## src/rtl/capture_readout.sv

```systemverilog
// Streams the circular capture memory out oldest-first, selecting one channel lane,
// with a 2-entry output FIFO hiding the sync-read RAM latency behind valid/ready.
module capture_readout #(
  parameter int DATA_WIDTH   = 8,
  parameter int ADDR_WIDTH   = 10,
  parameter int NUM_CHANNELS = 1,
  localparam int CSW = (NUM_CHANNELS > 1) ? $clog2(NUM_CHANNELS) : 1
) (
  input  logic                               clk,
  input  logic                               reset,
  input  logic                               start,
  input  logic [ADDR_WIDTH-1:0]              waddr,
  input  logic [ADDR_WIDTH:0]                length,
  input  logic [CSW-1:0]                     chan_sel,
  output logic                               mem_ren,
  output logic [ADDR_WIDTH-1:0]              mem_raddr,
  input  logic [DATA_WIDTH*NUM_CHANNELS-1:0] mem_rdata,
  output logic                               o_valid,
  input  logic                               o_ready,
  output logic [DATA_WIDTH-1:0]              o_data,
  output logic                               o_last,
  output logic                               busy,
  output logic                               done
);

  typedef enum logic [1:0] {IDLE, READ, DRAIN, DONE} state_t;

  state_t                  state_q, state_d;
  logic [ADDR_WIDTH-1:0]   waddr_q, waddr_d;
  logic [ADDR_WIDTH:0]     len_q, len_d;
  logic [ADDR_WIDTH:0]     last_idx_q, last_idx_d;
  logic [CSW-1:0]          chan_q, chan_d;
  logic [ADDR_WIDTH:0]     issued_q, issued_d;
  logic [ADDR_WIDTH:0]     beat_q, beat_d;
  logic                    rvalid_q, rvalid_d;
  logic [DATA_WIDTH-1:0]   fifo_q [2];
  logic [DATA_WIDTH-1:0]   fifo_d [2];
  logic                    wr_ptr_q, wr_ptr_d;
  logic                    rd_ptr_q, rd_ptr_d;
  logic [1:0]              count_q, count_d;
  logic                    busy_q, busy_d;
  logic                    done_q, done_d;

  logic [DATA_WIDTH-1:0]   lane;
  logic                    push, pop;
  logic [1:0]              credit_used;

  assign o_valid   = (count_q != 2'd0);
  assign o_data    = fifo_q[rd_ptr_q];
  assign o_last    = o_valid && (beat_q == last_idx_q);
  assign busy      = busy_q;
  assign done      = done_q;
  assign mem_raddr = waddr_q + issued_q[ADDR_WIDTH-1:0];

  always_comb begin
    lane = '0;
    for (int k = 0; k < NUM_CHANNELS; k++) begin
      if (chan_q == CSW'(k)) lane = mem_rdata[k*DATA_WIDTH +: DATA_WIDTH];
    end
  end

  // Credit counts the slot freed by this cycle's pop, so o_ready=1 streams without bubbles.
  assign push        = rvalid_q;
  assign pop         = o_valid && o_ready;
  assign credit_used = count_q - {1'b0, pop} + {1'b0, rvalid_q};
  assign mem_ren     = (state_q == READ) && (issued_q < len_q) && (credit_used < 2'd2);

  always_comb begin
    state_d    = state_q;
    waddr_d    = waddr_q;
    len_d      = len_q;
    last_idx_d = last_idx_q;
    chan_d     = chan_q;
    issued_d   = issued_q;
    beat_d     = beat_q;
    rvalid_d   = mem_ren;
    fifo_d     = fifo_q;
    wr_ptr_d   = wr_ptr_q;
    rd_ptr_d   = rd_ptr_q;
    count_d    = count_q + {1'b0, push} - {1'b0, pop};

    case (state_q)
      IDLE: begin
        if (start) begin
          waddr_d    = waddr;
          len_d      = length;
          last_idx_d = length - (ADDR_WIDTH+1)'(1);
          chan_d     = chan_sel;
          issued_d   = '0;
          beat_d     = '0;
          state_d    = (length == '0) ? DONE : READ;
        end
      end
      READ: begin
        if (mem_ren) begin
          issued_d = issued_q + (ADDR_WIDTH+1)'(1);
          if (issued_d == len_q) state_d = DRAIN;
        end
      end
      DRAIN: begin
        if (pop && o_last) state_d = DONE;
      end
      default: state_d = IDLE;
    endcase

    if (pop) begin
      beat_d   = beat_q + (ADDR_WIDTH+1)'(1);
      rd_ptr_d = ~rd_ptr_q;
    end
    if (push) begin
      fifo_d[wr_ptr_q] = lane;
      wr_ptr_d         = ~wr_ptr_q;
    end

    busy_d = (state_d == READ) || (state_d == DRAIN);
    done_d = (state_d == DONE);
  end

  always_ff @(posedge clk) begin
    if (!reset) begin
      state_q    <= IDLE;
      waddr_q    <= '0;
      len_q      <= '0;
      last_idx_q <= '0;
      chan_q     <= '0;
      issued_q   <= '0;
      beat_q     <= '0;
      rvalid_q   <= 1'b0;
      fifo_q[0]  <= '0;
      fifo_q[1]  <= '0;
      wr_ptr_q   <= 1'b0;
      rd_ptr_q   <= 1'b0;
      count_q    <= 2'd0;
      busy_q     <= 1'b0;
      done_q     <= 1'b0;
    end else begin
      state_q    <= state_d;
      waddr_q    <= waddr_d;
      len_q      <= len_d;
      last_idx_q <= last_idx_d;
      chan_q     <= chan_d;
      issued_q   <= issued_d;
      beat_q     <= beat_d;
      rvalid_q   <= rvalid_d;
      fifo_q[0]  <= fifo_d[0];
      fifo_q[1]  <= fifo_d[1];
      wr_ptr_q   <= wr_ptr_d;
      rd_ptr_q   <= rd_ptr_d;
      count_q    <= count_d;
      busy_q     <= busy_d;
      done_q     <= done_d;
    end
  end

endmodule

```

## config.mk

```make
export PLATFORM = asap7
export DESIGN_NAME = capture_readout
export DESIGN_NICKNAME = d
export VERILOG_FILES = /design/src/rtl/capture_readout.sv
export SDC_FILE = /design/constraint.sdc
export NUM_CORES = 1
export LEC_CHECK = 0
export BUFFER_PORTS_ARGS = -buffer_cell BUFx3_ASAP7_75t_R
export CAP_MARGIN = 40
export CORE_MARGIN = 1.2
export CORE_UTILIZATION = 52
export CORNER = BC
export DETAILED_ROUTE_END_ITERATION = 10
export PLACE_DENSITY = 0.76
export SYNTH_ARGS = -nofsm -noshare
export SYNTH_HDL_FRONTEND = slang
export SYNTH_SLANG_ARGS = --single-unit
```

## constraint.sdc

```tcl
# times in ps, capacitances in fF
create_clock -name clk -period 320 [get_ports clk]
set_input_delay 64 -clock clk [delete_from_list [all_inputs] [get_ports clk]]
set_output_delay 64 -clock clk [all_outputs]
set_load 5 [all_outputs]
```

==> results of run 1 <==
-- path summary, 6_finish.rpt --
path,endpoint,from,slack [ps],cells after the start
max reg2reg,busy,issued_q[0],23,9
max,mem_raddr[8],issued_q[0],-56,12
min reg2reg,last_idx_q[4],last_idx_q[4],42,1
min,len_q[10],length[10],32,3
-- per-layer routing --
layer / vias up / wire length [um] / track usage [%]
M2: 2417 / 513 / 19.48
M1: 1821 / - / -
M7: - / 0 / 0
M3: 197 / 542 / 13.89
M6: 0 / 0 / 0
M5: 0 / 39 / 2.851
M4: 36 / 89 / 2.175
-- power by group --
group	internal [mW]	switching, mW	leakage (nW)
combinational	0.109	0.0957	36.6
sequential	0.403	0.0230	13.1
clock	0.169	0.145	1.97
-- flip-flops by register name (all words and copies together) (netlist names) --
signal / flops
state_q: 2
len_q: 11
waddr_q: 10
last_idx_q: 11
chan_q: 1
done: 1
beat_q: 11
rd_ptr_q: 1
busy: 1
fifo_q: 16
push: 1
count_q: 2
wr_ptr_q: 1
issued_q: 11
-- per-stage QoR --
| step | std cells | power, mW | setup TNS, ps |
|---|---|---|---|
| detailed placement | 628 | 0.6428 | -40.41 |
| CTS | 645 | 0.9494 | -228.8 |
| floorplan | 513 | 0.6005 | -11.70 |
| finish | 647 | 0.9449 | -207.8 |
| global placement | 628 | 0.6415 | -37.05 |
| global route | 647 | 0.9700 | -263.1 |
-- what timing repair did --
item | CTS | global route
pin swaps | 8 | 2
gates resized for setup | 8 | 1
setup endpoints to repair | 5 | 6
setup buffers | 1 | 2
-- layout make-up --
type                            count  area, sq um
Tap cell                           82        2.391
Clock inverter                      3       0.5103
Inverter                           61        2.697
Clock buffer                       13        1.983
Sequential cell                    80        23.34
Timing Repair Buffer               72        6.532
Multi-Input combinational cell    336        38.55
Fill cell                         663        49.53
-- critical path, cell delays in order (launching register included) --
cell and delay, ps:
DFFHQNx1 46, NOR2x2 12, FAx1 20, MAJx2 23
MAJx2 18, INVx2 6, FAx1 21, INVx1 14
FAx1 23, MAJx2 24, MAJx2 18, XNOR2x2 25
BUFx6f 14
-- kinds of logic after synthesis --
logic type	synth area share [%]
and+or+nand+nor	22.22
xor gates and xnor gates	11.23
buffers and inverters	8.621
adders and majority gates	2.759
AOI/OAI and AO/OA	20.69
DFF	34.48
-- placed cells by master, fill, tap and decap left out, types with 8 or more instances in the layout --
cell type	n
BUFx3	68
XOR2x2	20
AO21x1	11
DFFHQNx1	79
OAI21x1	10
BUFx4	9
OR3x1	13
MAJx2	8
XNOR2x2	23
NAND2x1	52
OR2x2	11
AND2x2	24
AND3x1	19
OR4x1	10
INVx1	59
AND4x1	11
OA211x2	51
OA21x2	17
==> results.sh, run 1 <==
export IMPL_root_buffer="BUFx4"
export IMPL_ys_types=45
export IMPL_synth_nets=551
export IMPL_hold_violations=0
export IMPL_crit_arrival_ps=312
export IMPL_syn_cell_area_sq_um=67.65
export IMPL_status="complete, but fails checks"
export IMPL_endpoint_kind="output port"
export IMPL_p_per_area_nw_per_um2=12430
export IMPL_clock_sinks=80
export IMPL_ys_seq_elements=80
export IMPL_coreArea_sq_um=125.5
export IMPL_cts_tree="done"
export IMPL_max_slew_worst_pin_slew_ps=111.1
export IMPL_finClkSkew_ps=3.706
export IMPL_grt_setup_unrepaired="true"
export IMPL_drcViolationCount=0
export IMPL_wl_per_cell_um=1.832
export IMPL_leakage_nw=51.61
export IMPL_ant_nets=0
export IMPL_fin_hold_ws_ps=31.93
export IMPL_setup_viol=5
export IMPL_peakVddDrop_uv=4001
export IMPL_grt_max_degree=52
export IMPL_place_congestion=0.5592
export IMPL_design_area_sq_um=76.01
export IMPL_drive_above_1_share_pct=46.02
export IMPL_start_kind="flip-flop"
export IMPL_cp_max_fo=2
export IMPL_yosysSeqAreaShare_pct=34.48
export IMPL_port_buffers=56
export IMPL_htreeDepth=3
export IMPL_holdCritPathClass="primary input to flip-flop"
export IMPL_place_ws_ps=-17.44
export IMPL_clk_pin_slew_ps=21
export IMPL_min_period_ps=376.5
export IMPL_clockBufferDepth=2
export IMPL_track_usage_pct=7.801
export IMPL_drt_pass1_iterations=4
export IMPL_fin_util_pct=60.55
export IMPL_synth_top_area_share_pct=34.48
export IMPL_vias=4471
export IMPL_die_area_sq_um=190.6
export IMPL_first_global_vias=4216
export IMPL_synth_flop_cell="DFFHQNx1"
export IMPL_postPlaceCellArea_sq_um=73.00
export IMPL_fmax_mhz=2656
export IMPL_boundaryPins=57
export IMPL_area_growth_syn_to_layout_pct=12.35
export IMPL_drv_slew=0
export IMPL_dpl_hpwl_um=881.4
export IMPL_postCtsHoldBufs=0
export IMPL_drt_initial_drc_count=136
export IMPL_worstSkewPairLatency_ps=48
export IMPL_avgSynthCellArea_sq_um=0.1319
export IMPL_yosysTopAreaCell="DFFHQNx1"
export IMPL_slew_headroom_pct=65.28
export IMPL_diodes=0
export IMPL_grt_overflow=0
export IMPL_synth_most_common_cell="DFFHQNx1"
export IMPL_initial_core_util_pct=53.89
export IMPL_synth_cells=513
export IMPL_numCtsBuffers=9
export IMPL_synth_commonest_cells="DFFHQNx1 (80), INVx1 (61), NAND2x1 (52), OA211x2 (51), BUFx2 (25)"
export IMPL_maxCapViolations=0
export IMPL_required_ps=256
export IMPL_rows=41
export IMPL_drt_total_wl_um=1185
export IMPL_fin_ws_ps=-56.48
export IMPL_die_x_um=13.81
export IMPL_nNetsFinal=598
export IMPL_synth_area_leaders="DFFHQNx1 (34%), OA211x2 (8.8%), NAND2x1 (6.7%), XNOR2x2 (5.5%), XOR2x2 (4.7%)"
export IMPL_die_h_um=13.81
export IMPL_post_route_period_util_pct=117.6
export IMPL_violations="setup timing"
export IMPL_vias_per_cell=6.910
export IMPL_yosysWarnings=1
export IMPL_synthArstFlopShare_pct=0
export IMPL_path_class="flip-flop to output port"
export IMPL_grt_pass1_wl_um=1969
Note: power is estimated with default switching activity, not from simulation.
==> run 2, diff against run 1 <==
--- a/config.mk
+++ b/config.mk
@@ -11,7 +11,7 @@
 export CORE_UTILIZATION = 52
 export CORNER = BC
 export DETAILED_ROUTE_END_ITERATION = 10
-export PLACE_DENSITY = 0.76
+export PLACE_DENSITY = 0.81
 export SYNTH_ARGS = -nofsm -noshare
 export SYNTH_HDL_FRONTEND = slang
 export SYNTH_SLANG_ARGS = --single-unit
==> run 2 against run 1 <==
Against the previous run: the run still ends with setup timing unresolved; non-clock buffer count up 3; clock power down 20%; critical path depth unchanged; via count up 1.8%; hold slack better by 1.5 ps; largest power group unchanged; global-route usage down 0.10 points; final cell count up 0.31%; sequential power about the same; flip-flop and latch count unchanged; first-iteration DRC count down 29%.
==> results.sh, run 2 (synthesis results as in run 1) <==
export IMPL_p_per_area_nw_per_um2=11660
export IMPL_dp_cells=630
export IMPL_fin_util_pct=60.45
export IMPL_slew_headroom_pct=65.10
export IMPL_drcViolationCount=0
export IMPL_first_global_vias=4303
export IMPL_coreArea_sq_um=125.5
export IMPL_layout_common_cells="DFFHQNx1 (79), BUFx3 (68), INVx1 (59), NAND2x1 (52), OA211x2 (51)"
export IMPL_r2r_start="issued_q[0]"
export IMPL_grt_setup_unrepaired="true"
export IMPL_holdCritPathClass="primary input to flip-flop"
export IMPL_drive_above_1_share_pct=46.21
export IMPL_post_route_period_util_pct=118.4
export IMPL_track_usage_pct=7.699
export IMPL_cts_tree="done"
export IMPL_layout_commonest_cell="DFFHQNx1"
export IMPL_die_x_um=13.81
export IMPL_boundaryPins=57
export IMPL_numCtsBuffers=9
export IMPL_dpl_hpwl_um=902.5
export IMPL_p_int_mw=0.6207
export IMPL_ant_nets=0
export IMPL_drt_pass1_iterations=3
export IMPL_drv_slew=0
export IMPL_initial_core_util_pct=53.89
export IMPL_clock_sinks=80
export IMPL_fmax_mhz=2639
export IMPL_place_congestion=0.5672
export IMPL_power_mw=0.8848
export IMPL_die_h_um=13.81
export IMPL_largest_reg_flops=16
export IMPL_nNetsFinal=601
export IMPL_port_buffers=56
export IMPL_switching_power_mw=0.2640
export IMPL_maxCapViolations=0
export IMPL_endpoint_kind="output port"
export IMPL_required_ps=256
export IMPL_setup_worst_path_start="issued_q[0]"
export IMPL_regMostFlops="fifo_q"
export IMPL_seq_area_sq_um=23.34
export IMPL_min_period_ps=379.0
export IMPL_grt_pass1_wl_um=1966
export IMPL_pwr_share_comb_pct=23.5
export IMPL_clockBufferDepth=2
export IMPL_multi_input_area_sq_um=38.61
export IMPL_r2r_setup_slack_ps=22
export IMPL_finClkSkew_ps=4.130
export IMPL_leakage_nw=51.61
export IMPL_htreeDepth=3
export IMPL_grt_overflow=0
export IMPL_status="complete, but fails checks"
export IMPL_setup_viol=5
export IMPL_swShare_pct=29.84
export IMPL_grt_max_degree=41
export IMPL_peakVddDrop_uv=3049
export IMPL_diodes=0
export IMPL_cp_max_fo=2
export IMPL_start_kind="flip-flop"
export IMPL_clkPwrFrac_pct=28.4
export IMPL_vias=4551
export IMPL_wl_per_cell_um=1.846
export IMPL_postCtsHoldBufs=0
export IMPL_vias_per_cell=7.012
export IMPL_area_growth_syn_to_layout_pct=12.18
export IMPL_rows=41
export IMPL_fillerInstances=675
export IMPL_max_slew_worst_pin_slew_ps=111.7
export IMPL_rr_endpoint="busy"
export IMPL_stdcell_count=649
export IMPL_worstSkewPairLatency_ps=49
export IMPL_drt_initial_drc_count=97
export IMPL_drt_total_wl_um=1198
export IMPL_worstSetupEndpoint="mem_raddr[9]"
export IMPL_crit_arrival_ps=315
export IMPL_path_class="flip-flop to output port"
export IMPL_reg2reg_depth=9
export IMPL_hold_violations=0
export IMPL_violations="setup timing"
export IMPL_pwr_share_seq_pct=48.2
export IMPL_root_buffer="BUFx4"
export IMPL_die_area_sq_um=190.6
export IMPL_clk_pin_slew_ps=21
export IMPL_fin_ws_ps=-58.95
## run 2: cell types whose count changed in the layout (fill, tap and decap cells not counted), sizes merged
cell and delta:
INV +1, BUF +1
## run 2: final cells by class
cell class                 count  area share (%)
inverter                      61           3.554
multi-input combinational    336           50.87
timing repair buffer          75           9.145
tap                           82           3.151
sequential                    80           30.76
clock inverter                 4          0.8453
clock buffer                  11           1.671
## run 2: worst max-delay path: stages, from the launching register on
cell      delay [ps]
DFFHQNx1          46
NOR2x2            11
FAx1              19
MAJx2             25
MAJx2             20
INVx2              6
FAx1              16
MAJx2             25
MAJx2             21
MAJx2             21
MAJx2             20
XNOR2x2           21
BUFx6f            13
## run 2: how the worst min path moves through the flow
stage,to,from,cells past startpoint
6_report,chan_q,chan_sel,2
5_1_grt,waddr_q[6],waddr[6],2
4_1_cts,len_q[10],length[10],3
3_5_place_dp,last_idx_q[4],last_idx_q[4],1
3_3_place_gp,last_idx_q[6],last_idx_q[6],1
2_1_floorplan,last_idx_q[4],last_idx_q[4],1
## run 2: layer usage
| metal | GRT usage [%] | wire (um) | vias up |
|---|---|---|---|
| M5 | 2.701 | 38 | 0 |
| M7 | 0 | 0 | - |
| M2 | 18.30 | 510 | 2485 |
| M4 | 2.483 | 89 | 34 |
| M1 | - | - | 1827 |
| M3 | 14.33 | 560 | 205 |
| M6 | 0 | 0 | 0 |
## run 2: power groups by stage
stage | Clock [mW] | Combinational (mW) | Sequential (mW)
2_1_floorplan | 0 | 0.166 | 0.435
3_3_place_gp | 0 | 0.201 | 0.440
3_5_place_dp | 0 | 0.203 | 0.441
4_1_cts | 0.253 | 0.205 | 0.426
5_1_grt | 0.265 | 0.216 | 0.427
6_report | 0.251 | 0.208 | 0.426
## run 2: what timing repair did
item | in CTS | in global routing
endpoints found under the setup margin | 5 | 6
pin swaps | 3 | 3
resized for setup | 8 | 5
setup buffers | 0 | 4
## run 2: per-stage QoR
step                setup TNS [ps]  area [sq um]  worst slack [ps]  hold WS [ps]
floorplan                   -11.70         67.74            -5.878         40.47
global placement            -18.77         73.24            -9.684         42.48
detailed placement          -26.18         73.24            -12.38         42.89
CTS                         -236.5         75.38            -61.61         31.44
global route                -273.1         75.89            -69.55         30.65
finish                      -223.4         75.89            -58.95         33.40
==> run 3, diff against run 2 <==
--- a/config.mk
+++ b/config.mk
@@ -11,7 +11,7 @@
 export CORE_UTILIZATION = 52
 export CORNER = BC
 export DETAILED_ROUTE_END_ITERATION = 10
-export PLACE_DENSITY = 0.81
+export PLACE_DENSITY = 0.79
 export SYNTH_ARGS = -nofsm -noshare
 export SYNTH_HDL_FRONTEND = slang
 export SYNTH_SLANG_ARGS = --single-unit
==> constraint.sdc (replaced) <==
# times in ps, capacitances in fF
create_clock -name clk -period 405 [get_ports clk]
set_input_delay 81 -clock clk [delete_from_list [all_inputs] [get_ports clk]]
set_output_delay 81 -clock clk [all_outputs]
set_load 5 [all_outputs]
==> run 3 against run 2 <==
Against the previous run: the run now ends clean; flip-flop and latch count stayed put; power is 16% lower; clock-buffer cell count is 2 higher; highest routed layer unchanged; largest cell class unchanged; sequential share of layout area is 0.23 points higher; wire length is 0.17% lower; hold slack better by 9.1 ps; critical path type unchanged; first-iteration DRC count is 24% higher; cell area is 0.81% lower.
==> results.sh, run 3 (synthesis results as in run 1) <==
export IMPL_largest_reg_flops=16
export IMPL_ant_nets=0
export IMPL_path_class="flip-flop to output port"
export IMPL_wl_per_cell_um=1.866
export IMPL_top_usage_layer="M2"
export IMPL_drt_total_wl_um=1196
export IMPL_drt_pass1_iterations=4
export IMPL_first_global_vias=4287
export IMPL_area_growth_syn_to_layout_pct=11.27
export IMPL_fmax_mhz=2484
export IMPL_swShare_pct=27.86
export IMPL_post_route_period_util_pct=99.40
export IMPL_regMostFlops="fifo_q"
export IMPL_cts_tree="done"
export IMPL_place_ws_ps=42.16
export IMPL_clkPwrFrac_pct=32.9
export IMPL_root_buffer="BUFx4"
export IMPL_hold_violations=0
export IMPL_track_usage_pct=7.722
export IMPL_dp_cells=621
export IMPL_grt_setup_unrepaired="true"
export IMPL_vias_per_cell=7.100
export IMPL_layout_common_cells="DFFHQNx1 (80), BUFx3 (63), INVx1 (59), NAND2x1 (52), OA211x2 (51)"
export IMPL_clock_sinks=80
export IMPL_slew_headroom_pct=59.46
export IMPL_finClkSkew_ps=3.284
export IMPL_clockBufferDepth=2
export IMPL_rows=41
export IMPL_die_area_sq_um=190.6
export IMPL_pwr_share_comb_pct=21.7
export IMPL_maxCapViolations=0
export IMPL_status="finished clean"
export IMPL_grtUsagem2_pct=18.63
export IMPL_pwr_share_seq_pct=45.5
export IMPL_max_slew_worst_pin_slew_ps=129.7
export IMPL_dpl_hpwl_um=878.8
export IMPL_grt_pass1_wl_um=1981
export IMPL_p_int_mw=0.5344
export IMPL_die_x_um=13.81
export IMPL_leakage_nw=50.57
export IMPL_fillerInstances=656
export IMPL_cp_max_fo=2
export IMPL_drcViolationCount=0
export IMPL_min_period_ps=402.6
export IMPL_drive_above_1_share_pct=45.08
export IMPL_use_m4_pct=2.155
export IMPL_start_kind="flip-flop"
export IMPL_fin_ws_ps=2.417
export IMPL_port_buffers=56
export IMPL_fin_hold_ws_ps=42.47
export IMPL_die_h_um=13.81
export IMPL_initial_core_util_pct=53.89
export IMPL_coreArea_sq_um=125.5
export IMPL_crit_arrival_ps=322
export IMPL_vias=4551
export IMPL_nNetsFinal=592
export IMPL_boundaryPins=57
export IMPL_numCtsBuffers=9
export IMPL_required_ps=324
export IMPL_drt_initial_drc_count=120
export IMPL_htreeDepth=3
export IMPL_use_m3_pct=14.40
export IMPL_setup_viol=0
export IMPL_clk_pin_slew_ps=20
export IMPL_stdcell_count=641
export IMPL_holdCritPathClass="flip-flop to flip-flop"
export IMPL_grt_overflow=0
export IMPL_diodes=0
export IMPL_drv_slew=0
export IMPL_switching_power_mw=0.2064
export IMPL_endpoint_kind="output port"
export IMPL_fin_util_pct=59.97
export IMPL_place_congestion=0.5470
export IMPL_layout_commonest_cell="DFFHQNx1"
export IMPL_p_per_area_nw_per_um2=9841
export IMPL_grt_max_degree=72
export IMPL_postCtsHoldBufs=0
export IMPL_worstSkewPairLatency_ps=48
export IMPL_peakVddDrop_uv=3279
-- run 3: stage by stage --
stage / total power, mW / TNS, ps / instance area, sq um
floorplan: 0.4740 / 0 / 67.65
global placement: 0.5049 / 0 / 72.30
detailed placement: 0.5064 / 0 / 72.30
CTS: 0.7435 / 0 / 75.25
global route: 0.7593 / -16.23 / 75.28
finish: 0.7408 / 0 / 75.28
-- run 3: layout make-up --
class,count,area (sq um),area share (%)
clock buffers,13,1.939,2.576
clock inverters,3,0.5103,0.6779
inverters,61,2.697,3.583
multi-input cells,336,38.49,51.13
flip-flops and latches,80,23.33,30.99
well taps,82,2.391,3.176
repair buffers,66,5.919,7.864
-- run 3: timing repair --
item                       4_1_cts  5_1_grt
setup endpoints to repair        3        3
resized for setup                6        1
setup buffers                    4        0
pin swaps                        2        2
-- run 3: final timing paths --
check,cells past startpoint,start,end,slack [ps]
max,12,waddr_q[0],mem_raddr[8],2
min,1,last_idx_q[4],last_idx_q[4],42
max reg2reg,10,issued_q[1],busy,96
min reg2reg,1,last_idx_q[4],last_idx_q[4],42
-- run 3: layer usage --
metal  up-vias  wire (um)
M5           0         36
M1        1808          -
M7           -          0
M3         230        555
M6           0          0
M2        2481        502
M4          32        102
-- run 3: power by group through the flow --
stage                     registers [mW]  clock network, mW  logic (mW)
after detailed placement           0.348                  0       0.158
after CTS                          0.337              0.246       0.161
final                              0.337              0.243       0.161
after global routing               0.338              0.254       0.167
after global placement             0.348                  0       0.157
after floorplan                    0.344                  0       0.130
-- run 3: critical path: stages, from the launching register on --
cell	delay, ps
DFFHQNx1	43
NOR2x1	14
FAx1	29
MAJx2	24
MAJx2	18
INVx2	6
FAx1	21
INVx1	14
FAx1	25
MAJx2	23
MAJx2	18
XNOR2x2	25
BUFx6f	14
